File: src/rtl/lcd_pkg.sv
// Shared types and constants for the LCD power-up sequencer.
package lcd_pkg;

  typedef enum logic [2:0] {
    ST_IDLE     = 3'd0,
    ST_PWR_WAIT = 3'd1,
    ST_FETCH    = 3'd2,
    ST_SEND     = 3'd3,
    ST_GAP      = 3'd4,
    ST_LWAIT    = 3'd5,
    ST_DONE     = 3'd6
  } lcd_state_e;

  localparam logic [7:0] LCD_DLY_MARKER = 8'hFF;
  localparam int         LCD_INST_NUM   = 14;
  localparam int         LCD_ADDR_W     = 4;

  // Address of the final ROM entry executed for an n-entry program.
  function automatic logic [LCD_ADDR_W-1:0] lcd_last_addr(input int n);
    return LCD_ADDR_W'(n - 1);
  endfunction

endpackage

File: src/rtl/lcd_dly_cnt.sv
// Loadable down-counter that saturates at zero; shared by every wait state.
module lcd_dly_cnt #(
  parameter int DLY_W = 24
) (
  input  logic             clk,
  input  logic             rst,
  input  logic             load_i,
  input  logic [DLY_W-1:0] load_val_i,
  output logic             zero_o
);

  logic [DLY_W-1:0] cnt_q, cnt_d;

  always_comb begin
    cnt_d = cnt_q;
    if (load_i)              cnt_d = load_val_i;
    else if (cnt_q != '0)    cnt_d = cnt_q - 1'b1;
  end

  always_ff @(posedge clk or posedge rst) begin
    if (rst) cnt_q <= '0;
    else     cnt_q <= cnt_d;
  end

  assign zero_o = (cnt_q == '0);

endmodule

File: src/rtl/lcd_init_seq.sv
// LCD power-up sequencer: walks the instruction ROM, streams bytes over
// valid/ready and inserts power-up, inter-command and sleep-out delays.
module lcd_init_seq
  import lcd_pkg::*;
#(
  parameter int N_INST     = LCD_INST_NUM,
  parameter int PWR_DELAY  = 120000,
  parameter int GAP_DELAY  = 16,
  parameter int LONG_DELAY = 600000,
  parameter int DLY_W      = 24,
  parameter bit AUTO_START = 1'b1
) (
  input  logic                  clk,
  input  logic                  rst,
  input  logic                  start,
  output logic [LCD_ADDR_W-1:0] rom_addr,
  input  logic [7:0]            rom_data,
  output logic                  cmd_valid,
  input  logic                  cmd_ready,
  output logic [7:0]            cmd_byte,
  output logic                  busy,
  output logic                  init_done
);

  localparam logic [LCD_ADDR_W-1:0] LAST_ADDR = lcd_last_addr(N_INST);
  localparam logic [DLY_W-1:0]      PWR_LD    = DLY_W'(PWR_DELAY - 1);
  localparam logic [DLY_W-1:0]      GAP_LD    = DLY_W'(GAP_DELAY - 1);
  localparam logic [DLY_W-1:0]      LONG_LD   = DLY_W'(LONG_DELAY - 1);

  lcd_state_e            state_q;
  logic [LCD_ADDR_W-1:0] addr_q;
  logic [7:0]            byte_q;
  logic                  valid_q, busy_q, done_q;

  logic                  launch, is_marker, hs;
  logic                  cnt_load, cnt_zero;
  logic [DLY_W-1:0]      cnt_val;

  // IDLE is only ever entered from reset, so its first cycle is the
  // first post-reset cycle that auto-start keys on.
  assign launch    = ((state_q == ST_IDLE) && (start || AUTO_START)) ||
                     ((state_q == ST_DONE) && start);
  assign is_marker = (rom_data == LCD_DLY_MARKER);
  assign hs        = valid_q && cmd_ready;

  always_comb begin
    cnt_load = 1'b0;
    cnt_val  = '0;
    if (launch) begin
      cnt_load = 1'b1;
      cnt_val  = PWR_LD;
    end else if ((state_q == ST_FETCH) && is_marker) begin
      cnt_load = 1'b1;
      cnt_val  = LONG_LD;
    end else if ((state_q == ST_SEND) && hs) begin
      cnt_load = 1'b1;
      cnt_val  = GAP_LD;
    end
  end

  lcd_dly_cnt #(.DLY_W(DLY_W)) u_dly (
    .clk        (clk),
    .rst        (rst),
    .load_i     (cnt_load),
    .load_val_i (cnt_val),
    .zero_o     (cnt_zero)
  );

  always_ff @(posedge clk or posedge rst) begin
    if (rst) begin
      state_q <= ST_IDLE;
      addr_q  <= '0;
      byte_q  <= '0;
      valid_q <= 1'b0;
      busy_q  <= 1'b0;
      done_q  <= 1'b0;
    end else begin
      case (state_q)
        ST_IDLE, ST_DONE: begin
          if (launch) begin
            state_q <= ST_PWR_WAIT;
            addr_q  <= '0;
            busy_q  <= 1'b1;
            done_q  <= 1'b0;
          end
        end
        ST_PWR_WAIT: begin
          if (cnt_zero) state_q <= ST_FETCH;
        end
        ST_FETCH: begin
          // The marker byte is never transmitted; it only buys a long wait.
          if (is_marker) begin
            state_q <= ST_LWAIT;
          end else begin
            byte_q  <= rom_data;
            valid_q <= 1'b1;
            state_q <= ST_SEND;
          end
        end
        ST_SEND: begin
          if (hs) begin
            valid_q <= 1'b0;
            state_q <= ST_GAP;
          end
        end
        ST_GAP, ST_LWAIT: begin
          if (cnt_zero) begin
            if (addr_q == LAST_ADDR) begin
              state_q <= ST_DONE;
              busy_q  <= 1'b0;
              done_q  <= 1'b1;
            end else begin
              addr_q  <= addr_q + 1'b1;
              state_q <= ST_FETCH;
            end
          end
        end
        default: state_q <= ST_IDLE;
      endcase
    end
  end

  assign rom_addr  = addr_q;
  assign cmd_byte  = byte_q;
  assign cmd_valid = valid_q;
  assign busy      = busy_q;
  assign init_done = done_q;

endmodule

File: config.mk
export PLATFORM = asap7
export DESIGN_NAME = lcd_init_seq
export DESIGN_NICKNAME = d
export VERILOG_FILES = /design/src/rtl/lcd_pkg.sv /design/src/rtl/lcd_dly_cnt.sv /design/src/rtl/lcd_init_seq.sv
export SDC_FILE = /design/constraint.sdc
export NUM_CORES = 1
export LEC_CHECK = 0
export BUFFER_PORTS_ARGS = -buffer_cell BUFx2_ASAP7_75t_R
export CAP_MARGIN = 25
export CELL_PAD_IN_SITES_DETAIL_PLACEMENT = 0
export CELL_PAD_IN_SITES_GLOBAL_PLACEMENT = 1
export CORE_MARGIN = 1.2
export CORE_UTILIZATION = 49
export CORNER = WC
export DETAILED_ROUTE_END_ITERATION = 8
export PLACE_DENSITY = 0.84
export SLEW_MARGIN = 20
export SYNTH_ARGS = -nofsm -noshare
export SYNTH_HDL_FRONTEND = slang
export SYNTH_SLANG_ARGS = --single-unit
export TNS_END_PERCENT = 50
File: constraint.sdc
# times in ps, capacitances in fF
create_clock -name clk -period 580 [get_ports clk]
set_input_delay 58 -clock clk [delete_from_list [all_inputs] [get_ports clk]]
set_output_delay 58 -clock clk [all_outputs]
set_load 1 [all_outputs]
==> results_dict.tcl, run 1 <==
set metrics [dict create \
    dieArea_sq_um 121 \
    diodes 0 \
    ys_warn_count 1 \
    yosysSeqAreaShare 0.440 \
    fin_skew_ps 9.76 \
    core_sq_um 71.4 \
    synth.avg_cell_area_sq_um 0.155 \
    drv_cap 0 \
    syn_to_final_growth_pct 17.2 \
    seqPwrFrac 0.391 \
    worstSetupEndpointType "register" \
    setup-violations-final 0 \
    cts_made_buffers 5 \
    path_class "register to register" \
    yosysTopAreaCellShare 0.440 \
    internal_power_mw 0.169 \
    r2r_setup_slack_ps 94 \
    clockRootBuffer "BUFx2" \
    clk_pin_slew_ps 55 \
    slew_headroom 0.226 \
    whs_ps 5.58 \
    drt_iter0_drc 63 \
    io_pins 27 \
    clock_path_buffers 2 \
    gp_congestion 0.569 \
    initial_core_util 0.507 \
    hp-class "primary input to register" \
    nets 320 \
    syn_inst 234 \
    rows 31 \
    cts_tree "built" \
    reg2reg_to "u_dly.cnt_q[9]" \
    yosysTopAreaCell "DFFASRHQNx1" \
    fmax_mhz 2060 \
    drv_slew 0 \
    switching_share 0.377 \
    htree_levels 2 \
    path_max_fanout 12 \
    viasPerCell 6.65 \
    syn_area_sq_um 36.2 \
    holdPathEnd "cmd_byte[0]" \
    reg2reg_from "state_q[1]" \
    vias 2467 \
    grt_pass1_wl_microns 1070 \
    required_ps 639 \
    regArea_sq_um 15.9 \
    worstSetupStartpointType "register" \
    tns_ps 0 \
    wirelength_microns 646 \
    layout_min_cycle_time_ps 486 \
    overflow 0 \
    status "finished clean" \
    die_w_microns 11.0 \
    multiInputGateArea_sq_um 18.4 \
    p_clk_frac 0.154 \
    rsz0062_at_grt "false" \
    final_cell_mix "42 x DFFASRHQNx1, 42 x TIEHIx1, 39 x BUFx2" \
    drc 0 \
    ant_nets 0 \
    r2r_cells 5 \
    grt_util_all_layers 0.0661 \
    grt_pass1_vias 2286 \
    layout-drive-gt1-share 0.372 \
    finalHoldViolations 0 \
    cts.sinks 42 \
    post_drt_wl_per_cell_microns 1.74 \
    portBuffers 26 \
    tightest_slew_ps 248 \
    grt_max_degree 30 \
    yosys_register_bits 42 \
    nFillCells 412 \
    min_path_cells 2 \
    worstPathArrival_ps 545 \
    pwr-share-comb 0.455 \
    drt_pass1_iterations 2 \
    clk_latency_ps 81 \
    die-height_microns 11.0 \
    powerDensity_nw_per_um2 6400 \
    p_leak_nw 415 \
    p_sw_mw 0.102 \
    dp_hpwl_microns 474 \
    hp-start "rom_data[0]" \
    synth_cell_type_count 39 \
    max-vdd-ir-drop_mv 1.88 \
    synthTopCellsByArea "DFFASRHQNx1 44%, XNOR2x2 5.8%, OA21x2 5.4%" \
    finalCritPeriodShare 0.838 \
]
## through the flow
stage | total power, mW | util | setup WS [ps] | cell area [sq um] | cells
2_1_floorplan | 0.214 | - | 164 | 38.0 | 275
3_3_place_gp | 0.230 | 0.576 | 106 | 41.1 | 357
3_5_place_dp | 0.231 | 0.576 | 91.9 | 41.1 | 357
4_1_cts | 0.271 | 0.588 | 88.3 | 42.0 | 365
5_1_grt | 0.282 | 0.594 | 74.6 | 42.4 | 371
6_report | 0.271 | 0.594 | 93.8 | 42.4 | 371
## per-layer routing
layer | track usage | vias to the layer above | wire (microns)
M2 | 0.164 | 1394 | 273
M7 | 0 | - | 0
M5 | 0.0211 | 0 | 19
M1 | - | 937 | -
M3 | 0.120 | 112 | 306
M4 | 0.0201 | 24 | 47
M6 | 0 | 0 | 0
## synthesized netlist by cell type (all sizes together)
master,count
DFFASRHQN,42
INV,25
AND3,22
OA21,19
NAND2,13
XNOR2,13
AND2,12
AO21,11
AND5,9
AND4,8
BUF,8
OR2,7
AOI21,6
NOR2,5
OA211,5
AOI211,4
AO221,3
AO31,3
AO32,3
NAND3,3
OAI21,3
OR3,3
AOI22,2
OR4,2
NOR3,1
OR5,1
TIEHI,1
## worst max-delay path by stage
| stage | start | end | slack [ps] |
|---|---|---|---|
| detailed placement | state_q[1] | u_dly.cnt_q[9] | 92 |
| global route | state_q[1] | u_dly.cnt_q[9] | 75 |
| CTS | state_q[1] | u_dly.cnt_q[13] | 88 |
| finish | state_q[1] | u_dly.cnt_q[9] | 94 |
| floorplan | state_q[1] | u_dly.cnt_q[6] | 164 |
| global placement | state_q[1] | u_dly.cnt_q[9] | 106 |
## power groups by stage
stage / clock [mW] / combinational [mW] / sequential [mW]
final: 0.0418 / 0.123 / 0.106
after global routing: 0.0437 / 0.131 / 0.108
after CTS: 0.0420 / 0.123 / 0.106
after detailed placement: 0 / 0.123 / 0.108
after global placement: 0 / 0.122 / 0.108
after floorplan: 0 / 0.110 / 0.103
## worst max-delay path, stage by stage, from the launching register on
cell and delay, ps:
DFFASRHQNx1 127, INVx1 48, AND5x2 65, OR3x2 75, NOR2x1 84, AO32x1 63
## final cells by class
type | instances | share of cell area
multi-input combinational | 158 | 0.433
tie | 42 | 0.0433
clock buffer | 8 | 0.0210
sequential | 42 | 0.375
tap | 62 | 0.0426
timing repair buffer | 34 | 0.0584
inverter | 25 | 0.0265
## kinds of logic after synthesis
kind of cell,after synthesis,synth area share
other,1,0.00121
and+or+nand+nor,86,0.255
xor gates and xnor gates,13,0.0576
buffers and inverters,33,0.0512
AOI/OAI and AO/OA,59,0.195
DFF,42,0.440
## repair_timing
| action | 4_1_cts | 5_1_grt |
|---|---|---|
| hold endpoints to repair | 0 | 6 |
| hold buffers | 0 | 6 |
| setup buffers | 0 | 0 |
| gates resized for setup | 0 | 0 |
## flip-flops by register name, summed over array words and instances, names as in the netlist
register     count
busy             1
cmd_byte         8
cmd_valid        1
init_done        1
rom_addr         4
state_q          3
u_dly.cnt_q     24
No activity file was read; power rests on OpenSTA's default activity.
==> run 2: changes to the inputs <==
--- a/config.mk
+++ b/config.mk
@@ -10,10 +10,10 @@
 export CELL_PAD_IN_SITES_DETAIL_PLACEMENT = 0
 export CELL_PAD_IN_SITES_GLOBAL_PLACEMENT = 1
 export CORE_MARGIN = 1.2
-export CORE_UTILIZATION = 49
+export CORE_UTILIZATION = 44
 export CORNER = WC
 export DETAILED_ROUTE_END_ITERATION = 8
-export PLACE_DENSITY = 0.84
+export PLACE_DENSITY = 0.8
 export SLEW_MARGIN = 20
 export SYNTH_ARGS = -nofsm -noshare
 export SYNTH_HDL_FRONTEND = slang
==> constraint.sdc (replaced) <==
# times in ps, capacitances in fF
create_clock -name clk -period 400 [get_ports clk]
set_input_delay 40 -clock clk [delete_from_list [all_inputs] [get_ports clk]]
set_output_delay 40 -clock clk [all_outputs]
set_load 1 [all_outputs]
==> run 2 against run 1 <==
The flow now finishes with violations (setup timing). Clock power rose by 14%. First-iteration DRC count fell by 6.3%. Largest power group unchanged. Clock skew rose by 0.82 ps. Routed wire length rose by 13%. Combinational power rose by 85%. Hold slack got worse by 1.5 ps. Count of clock-buffer cells in the layout fell by 3. Fmax rose by 19%.
==> results_dict.tcl, run 2 (synthesis results as in run 1) <==
set metrics [dict create \
    wl_m2_microns 282 \
    finalCritPeriodShare 1.02 \
    overflow 0 \
    grt_max_degree 27 \
    wl_m3_microns 366 \
    startpoint "u_dly.cnt_q[4]" \
    drv_cap 0 \
    placedCellCount 400 \
    cts.sinks 42 \
    clk_latency_ps 85 \
    clockRootBuffer "BUFx2" \
    r2r_setup_slack_ps -7 \
    crit_path_max_incr_delay_ps 111 \
    whs_ps 4.12 \
    vias 2747 \
    slowest_stage "DFFASRHQNx1" \
    grt_pass1_vias 2469 \
    path_max_fanout 5 \
    cts_made_buffers 5 \
    final_cell_mix "81 x BUFx2, 42 x DFFASRHQNx1, 42 x TIEHIx1" \
    routed-wl-m4_microns 57 \
    place_ws_ps 3.96 \
    cts_tree "built" \
    finalHoldViolations 0 \
    fin_cells 434 \
    crit_family "flip-flops" \
    status "finished with violations" \
    violations "setup timing" \
    postLayoutCellArea_sq_um 48.4 \
    hp-class "primary input to register" \
    dp_hpwl_microns 532 \
    wirelength_microns 727 \
    fmax_mhz 2460 \
    viasPerCell 6.33 \
    p_leak_nw 543 \
    powerDensity_nw_per_um2 8670 \
    post_drt_wl_per_cell_microns 1.68 \
    rows 33 \
    path_class "register to register" \
    portBuffers 26 \
    die_w_microns 11.5 \
    critPathBufInv 1 \
    setup_ws_ps -6.94 \
    reg2reg_to "u_dly.cnt_q[14]" \
    grt_util_all_layers 0.0647 \
    layout-drive-gt1-share 0.497 \
    syn_to_final_growth_pct 33.8 \
    ant_nets 0 \
    drc 0 \
    htree_levels 2 \
    worst-path-stages 6 \
    worstPathCellList "AND5x2 > BUFx2 > AND2x2 > OA211x2 > XNOR2x2 > AO21x1" \
    fin_skew_ps 10.6 \
    regArea_sq_um 15.9 \
    worstSetupEndpointType "register" \
    clk_pin_slew_ps 67 \
    layout_commonest_cell "BUFx2" \
    io_pins 27 \
    reg2reg_from "u_dly.cnt_q[4]" \
    dieArea_sq_um 132 \
    layout_min_cycle_time_ps 407 \
    required_ps 457 \
    setup-violations-final 8 \
    clock_path_buffers 2 \
    worstPathArrival_ps 464 \
    setup.worst_path.end "u_dly.cnt_q[14]" \
    drv_slew 0 \
    nets 379 \
    worstSetupStartpointType "register" \
    core_sq_um 80.4 \
    drt_pass1_iterations 2 \
    multiInputGateArea_sq_um 19.4 \
    diodes 0 \
    power_mw 0.420 \
    tightest_slew_ps 112 \
    initial_core_util 0.450 \
    rsz0062_at_grt "true" \
    placed_area_sq_um 44.9 \
    gp_congestion 0.565 \
    nFillCells 415 \
    largest_reg_flops 24 \
    max-vdd-ir-drop_mv 2.79 \
    slew_headroom 0.649 \
    drt_iter0_drc 59 \
    grt_pass1_wl_microns 1140 \
    r2r_cells 6 \
    regMostFlops "u_dly.cnt_q" \
    die-height_microns 11.5 \
]
-- run 2: cell count changes in the layout (fill, tap and decap cells not counted), sizes merged --
cell  change
INV       +3
BUF      +56
-- run 2: final cells by class --
class	instances	share of cell area
repair buffers	93	0.155
tie cells	42	0.0380
inverters	25	0.0235
flip-flops and latches	42	0.329
clock buffers	5	0.00753
well taps	66	0.0398
multi-input cells	158	0.402
clock inverters	3	0.00512
-- run 2: repair_timing --
item	in CTS	in global routing
hold endpoints to repair	24	1
gates resized for setup	3	18
pin swaps	4	15
hold buffers	10	1
endpoints found under the setup margin	9	19
setup buffers	2	13
-- run 2: power by group --
part	internal (mW)	switching, mW
sequential	0.123	0.0221
clock	0.0132	0.0345
combinational	0.119	0.108
-- run 2: worst min-delay path by stage --
stage / from / end / slack [ps] / cells past startpoint
global route: rom_data[3] / cmd_byte[3] / 0.3 / 3
detailed placement: rst / u_dly.cnt_q[6] / 75 / 2
finish: rom_data[3] / cmd_byte[3] / 4 / 3
floorplan: rom_data[0] / cmd_byte[0] / 55 / 1
CTS: rom_data[0] / cmd_byte[0] / 3 / 3
global placement: rst / u_dly.cnt_q[7] / 75 / 2
-- run 2: metal layers --
layer  share of wire  vias to the layer above  global-route usage
M1                 -                     1054                   -
M2              0.39                     1537               0.147
M3              0.50                      132               0.131
M4             0.078                       24              0.0177
M5             0.029                        0              0.0188
M6                 0                        0                   0
M7                 0                        -                   0
-- run 2: worst register-to-register path: cells and delay by family, from the launching register on --
kind,cells,stage delay [ps]
and+or+nand+nor,2,103
AOI/OAI and AO/OA,2,85
DFF,1,111
xor gates and xnor gates,1,44
buffers and inverters,1,36
-- run 2: stage by stage --
step           utilization  TNS [ps]
5_1_grt              0.602      -170
3_5_place_dp         0.559         0
2_1_floorplan            -     -5.87
4_1_cts              0.579     -6.30
6_report             0.602     -24.9
3_3_place_gp         0.559         0
==> run 3: changes to the inputs <==
--- a/config.mk
+++ b/config.mk
@@ -7,13 +7,13 @@
 export LEC_CHECK = 0
 export BUFFER_PORTS_ARGS = -buffer_cell BUFx2_ASAP7_75t_R
 export CAP_MARGIN = 25
-export CELL_PAD_IN_SITES_DETAIL_PLACEMENT = 0
-export CELL_PAD_IN_SITES_GLOBAL_PLACEMENT = 1
+export CELL_PAD_IN_SITES_DETAIL_PLACEMENT = 1
+export CELL_PAD_IN_SITES_GLOBAL_PLACEMENT = 2
 export CORE_MARGIN = 1.2
-export CORE_UTILIZATION = 44
+export CORE_UTILIZATION = 37
 export CORNER = WC
 export DETAILED_ROUTE_END_ITERATION = 8
-export PLACE_DENSITY = 0.8
+export PLACE_DENSITY = 0.79
 export SLEW_MARGIN = 20
 export SYNTH_ARGS = -nofsm -noshare
 export SYNTH_HDL_FRONTEND = slang
==> run 3 against run 2 <==
The flow still finishes with violations (setup timing). Combinational power increased by 6%. Clock power rose by 22%. First-iteration DRC count is 36% higher. Fmax is 0.73% higher. Worst setup slack improved by 3.0 ps. Final area grew 1.3%. Non-clock buffer count rose by 7. Count of clock-buffer cells in the layout grew 2. Die area up 15%. Hold slack gained 4.0 ps. Via count rose by 0.25%. Critical path depth down 1. Highest routed layer unchanged.
==> results_dict.tcl, run 3 (synthesis results as in run 1) <==
set metrics [dict create \
    viasPerCell 6.13 \
    cts_made_buffers 5 \
    vias 2754 \
    fmax_mhz 2480 \
    initial_core_util 0.379 \
    min_path_cells 3 \
    core_sq_um 95.5 \
    htree_levels 2 \
    drt_iter0_drc 80 \
    crit_path_max_incr_delay_ps 105 \
    grt_util_all_layers 0.0668 \
    dp_hpwl_microns 604 \
    p_leak_nw 540 \
    layout_commonest_cell "BUFx2" \
    fin_skew_ps 10.3 \
    regMostFlops "u_dly.cnt_q" \
    reg2reg_from "u_dly.cnt_q[1]" \
    path_class "register to register" \
    wl_m2_microns 319 \
    grt_pass1_vias 2786 \
    placed_area_sq_um 45.4 \
    slew_headroom 0.672 \
    rsz0062_at_grt "true" \
    path_max_fanout 6 \
    nFillCells 662 \
    max-vdd-ir-drop_mv 2.51 \
    worstPathArrival_ps 461 \
    dieArea_sq_um 151 \
    hp-start "rom_data[1]" \
    clk_latency_ps 82 \
    worstSetupStartpointType "register" \
    routed-wl-m4_microns 54 \
    final_cell_mix "95 x BUFx2, 42 x DFFASRHQNx1, 42 x TIEHIx1" \
    portBuffers 26 \
    drc 0 \
    worstSetupEndpointType "register" \
    powerDensity_nw_per_um2 9080 \
    finalHoldViolations 0 \
    violations "setup timing" \
    overflow 0 \
    wl_m3_microns 421 \
    rows 36 \
    slowest_stage "DFFASRHQNx1" \
    postLayoutCellArea_sq_um 49.0 \
    io_pins 27 \
    layout_min_cycle_time_ps 404 \
    layout-drive-gt1-share 0.504 \
    clock_path_buffers 2 \
    post_drt_wl_per_cell_microns 1.82 \
    die-height_microns 12.3 \
    holdPathEnd "cmd_byte[1]" \
    clockRootBuffer "BUFx2" \
    critPathBufInv 0 \
    tightest_slew_ps 105 \
    finalCritPeriodShare 1.01 \
    clk_pin_slew_ps 63 \
    cts_tree "built" \
    required_ps 457 \
    setup-violations-final 2 \
    startpoint "u_dly.cnt_q[1]" \
    hp-class "primary input to register" \
    syn_to_final_growth_pct 35.5 \
    utilization 0.513 \
    die_w_microns 12.3 \
    grt_pass1_wl_microns 1320 \
    diodes 0 \
    r2r_cells 5 \
    drt_pass1_iterations 3 \
    crit_family "simple AND/OR/NAND/NOR gates" \
    cts.sinks 42 \
    drv_slew 0 \
    grt_max_degree 28 \
    multiInputGateArea_sq_um 19.6 \
    gp_congestion 0.539 \
    worstPathCellList "AND5x2 > AND3x4 > AND5x2 > AND3x4 > OA21x2" \
    ant_nets 0 \
    wirelength_microns 816 \
    drv_cap 0 \
    status "finished with violations" \
    reg2reg_to "u_dly.cnt_q[22]" \
    nets 388 \
    r2r_setup_slack_ps -4 \
    setup_ws_ps -3.97 \
    regArea_sq_um 15.9 \
    power_mw 0.445 \
    largest_reg_flops 24 \
]
-- run 3: per-stage QoR --
step / TNS (ps) / hold WS, ps / std cells / setup slack (ps)
floorplan: -5.87 / 54.8 / 275 / -3.10
global placement: -8.01 / 73.3 / 411 / -6.17
detailed placement: -6.83 / 74.0 / 411 / -6.41
CTS: -26.8 / 5.93 / 437 / -7.27
global route: -95.6 / 1.04 / 449 / -13.0
finish: -4.99 / 8.15 / 449 / -3.97
-- run 3: how the worst max path moves through the flow --
| stage | to | slack, ps | cells after the start |
|---|---|---|---|
| final | u_dly.cnt_q[22] | -4 | 5 |
| after global routing | u_dly.cnt_q[22] | -13 | 5 |
| after CTS | u_dly.cnt_q[22] | -7 | 5 |
| after detailed placement | state_q[2] | -6 | 6 |
| after global placement | state_q[2] | -6 | 6 |
| after floorplan | u_dly.cnt_q[6] | -3 | 6 |
-- run 3: tightest hold or removal path, cell delays in order --
cell	delay (ps)
BUFx2	23
BUFx2	28
OA21x2	35
-- run 3: layout make-up --
class	instances	share of cell area
Multi-Input combinational cell	160	0.399
Inverter	25	0.0232
Tap cell	72	0.0428
Clock inverter	1	0.00178
Tie cell	42	0.0375
Sequential cell	42	0.325
Clock buffer	7	0.0152
Timing Repair Buffer	100	0.156
-- run 3: layer usage --
metal | track usage | up-vias | part of all wire
M5 | 0.0164 | 0 | 0.025
M3 | 0.144 | 121 | 0.52
M2 | 0.148 | 1539 | 0.39
M4 | 0.0156 | 18 | 0.066
M6 | 0 | 0 | 0
M1 | - | 1076 | -
M7 | 0 | - | 0
-- run 3: power by group --
part           switching (mW)  internal [mW]  total [mW]
Sequential             0.0219          0.123       0.145
Combinational           0.114          0.128       0.242
Clock                  0.0323         0.0259      0.0583
-- run 3: repair_timing --
| action | CTS | global route |
|---|---|---|
| pin swaps | 4 | 16 |
| setup buffers | 6 | 12 |
| gates cloned | 2 | 0 |
| endpoints found under the hold margin | 23 | 0 |
| endpoints found under the setup margin | 12 | 23 |
| hold buffers | 10 | 0 |
| gates resized for setup | 3 | 9 |
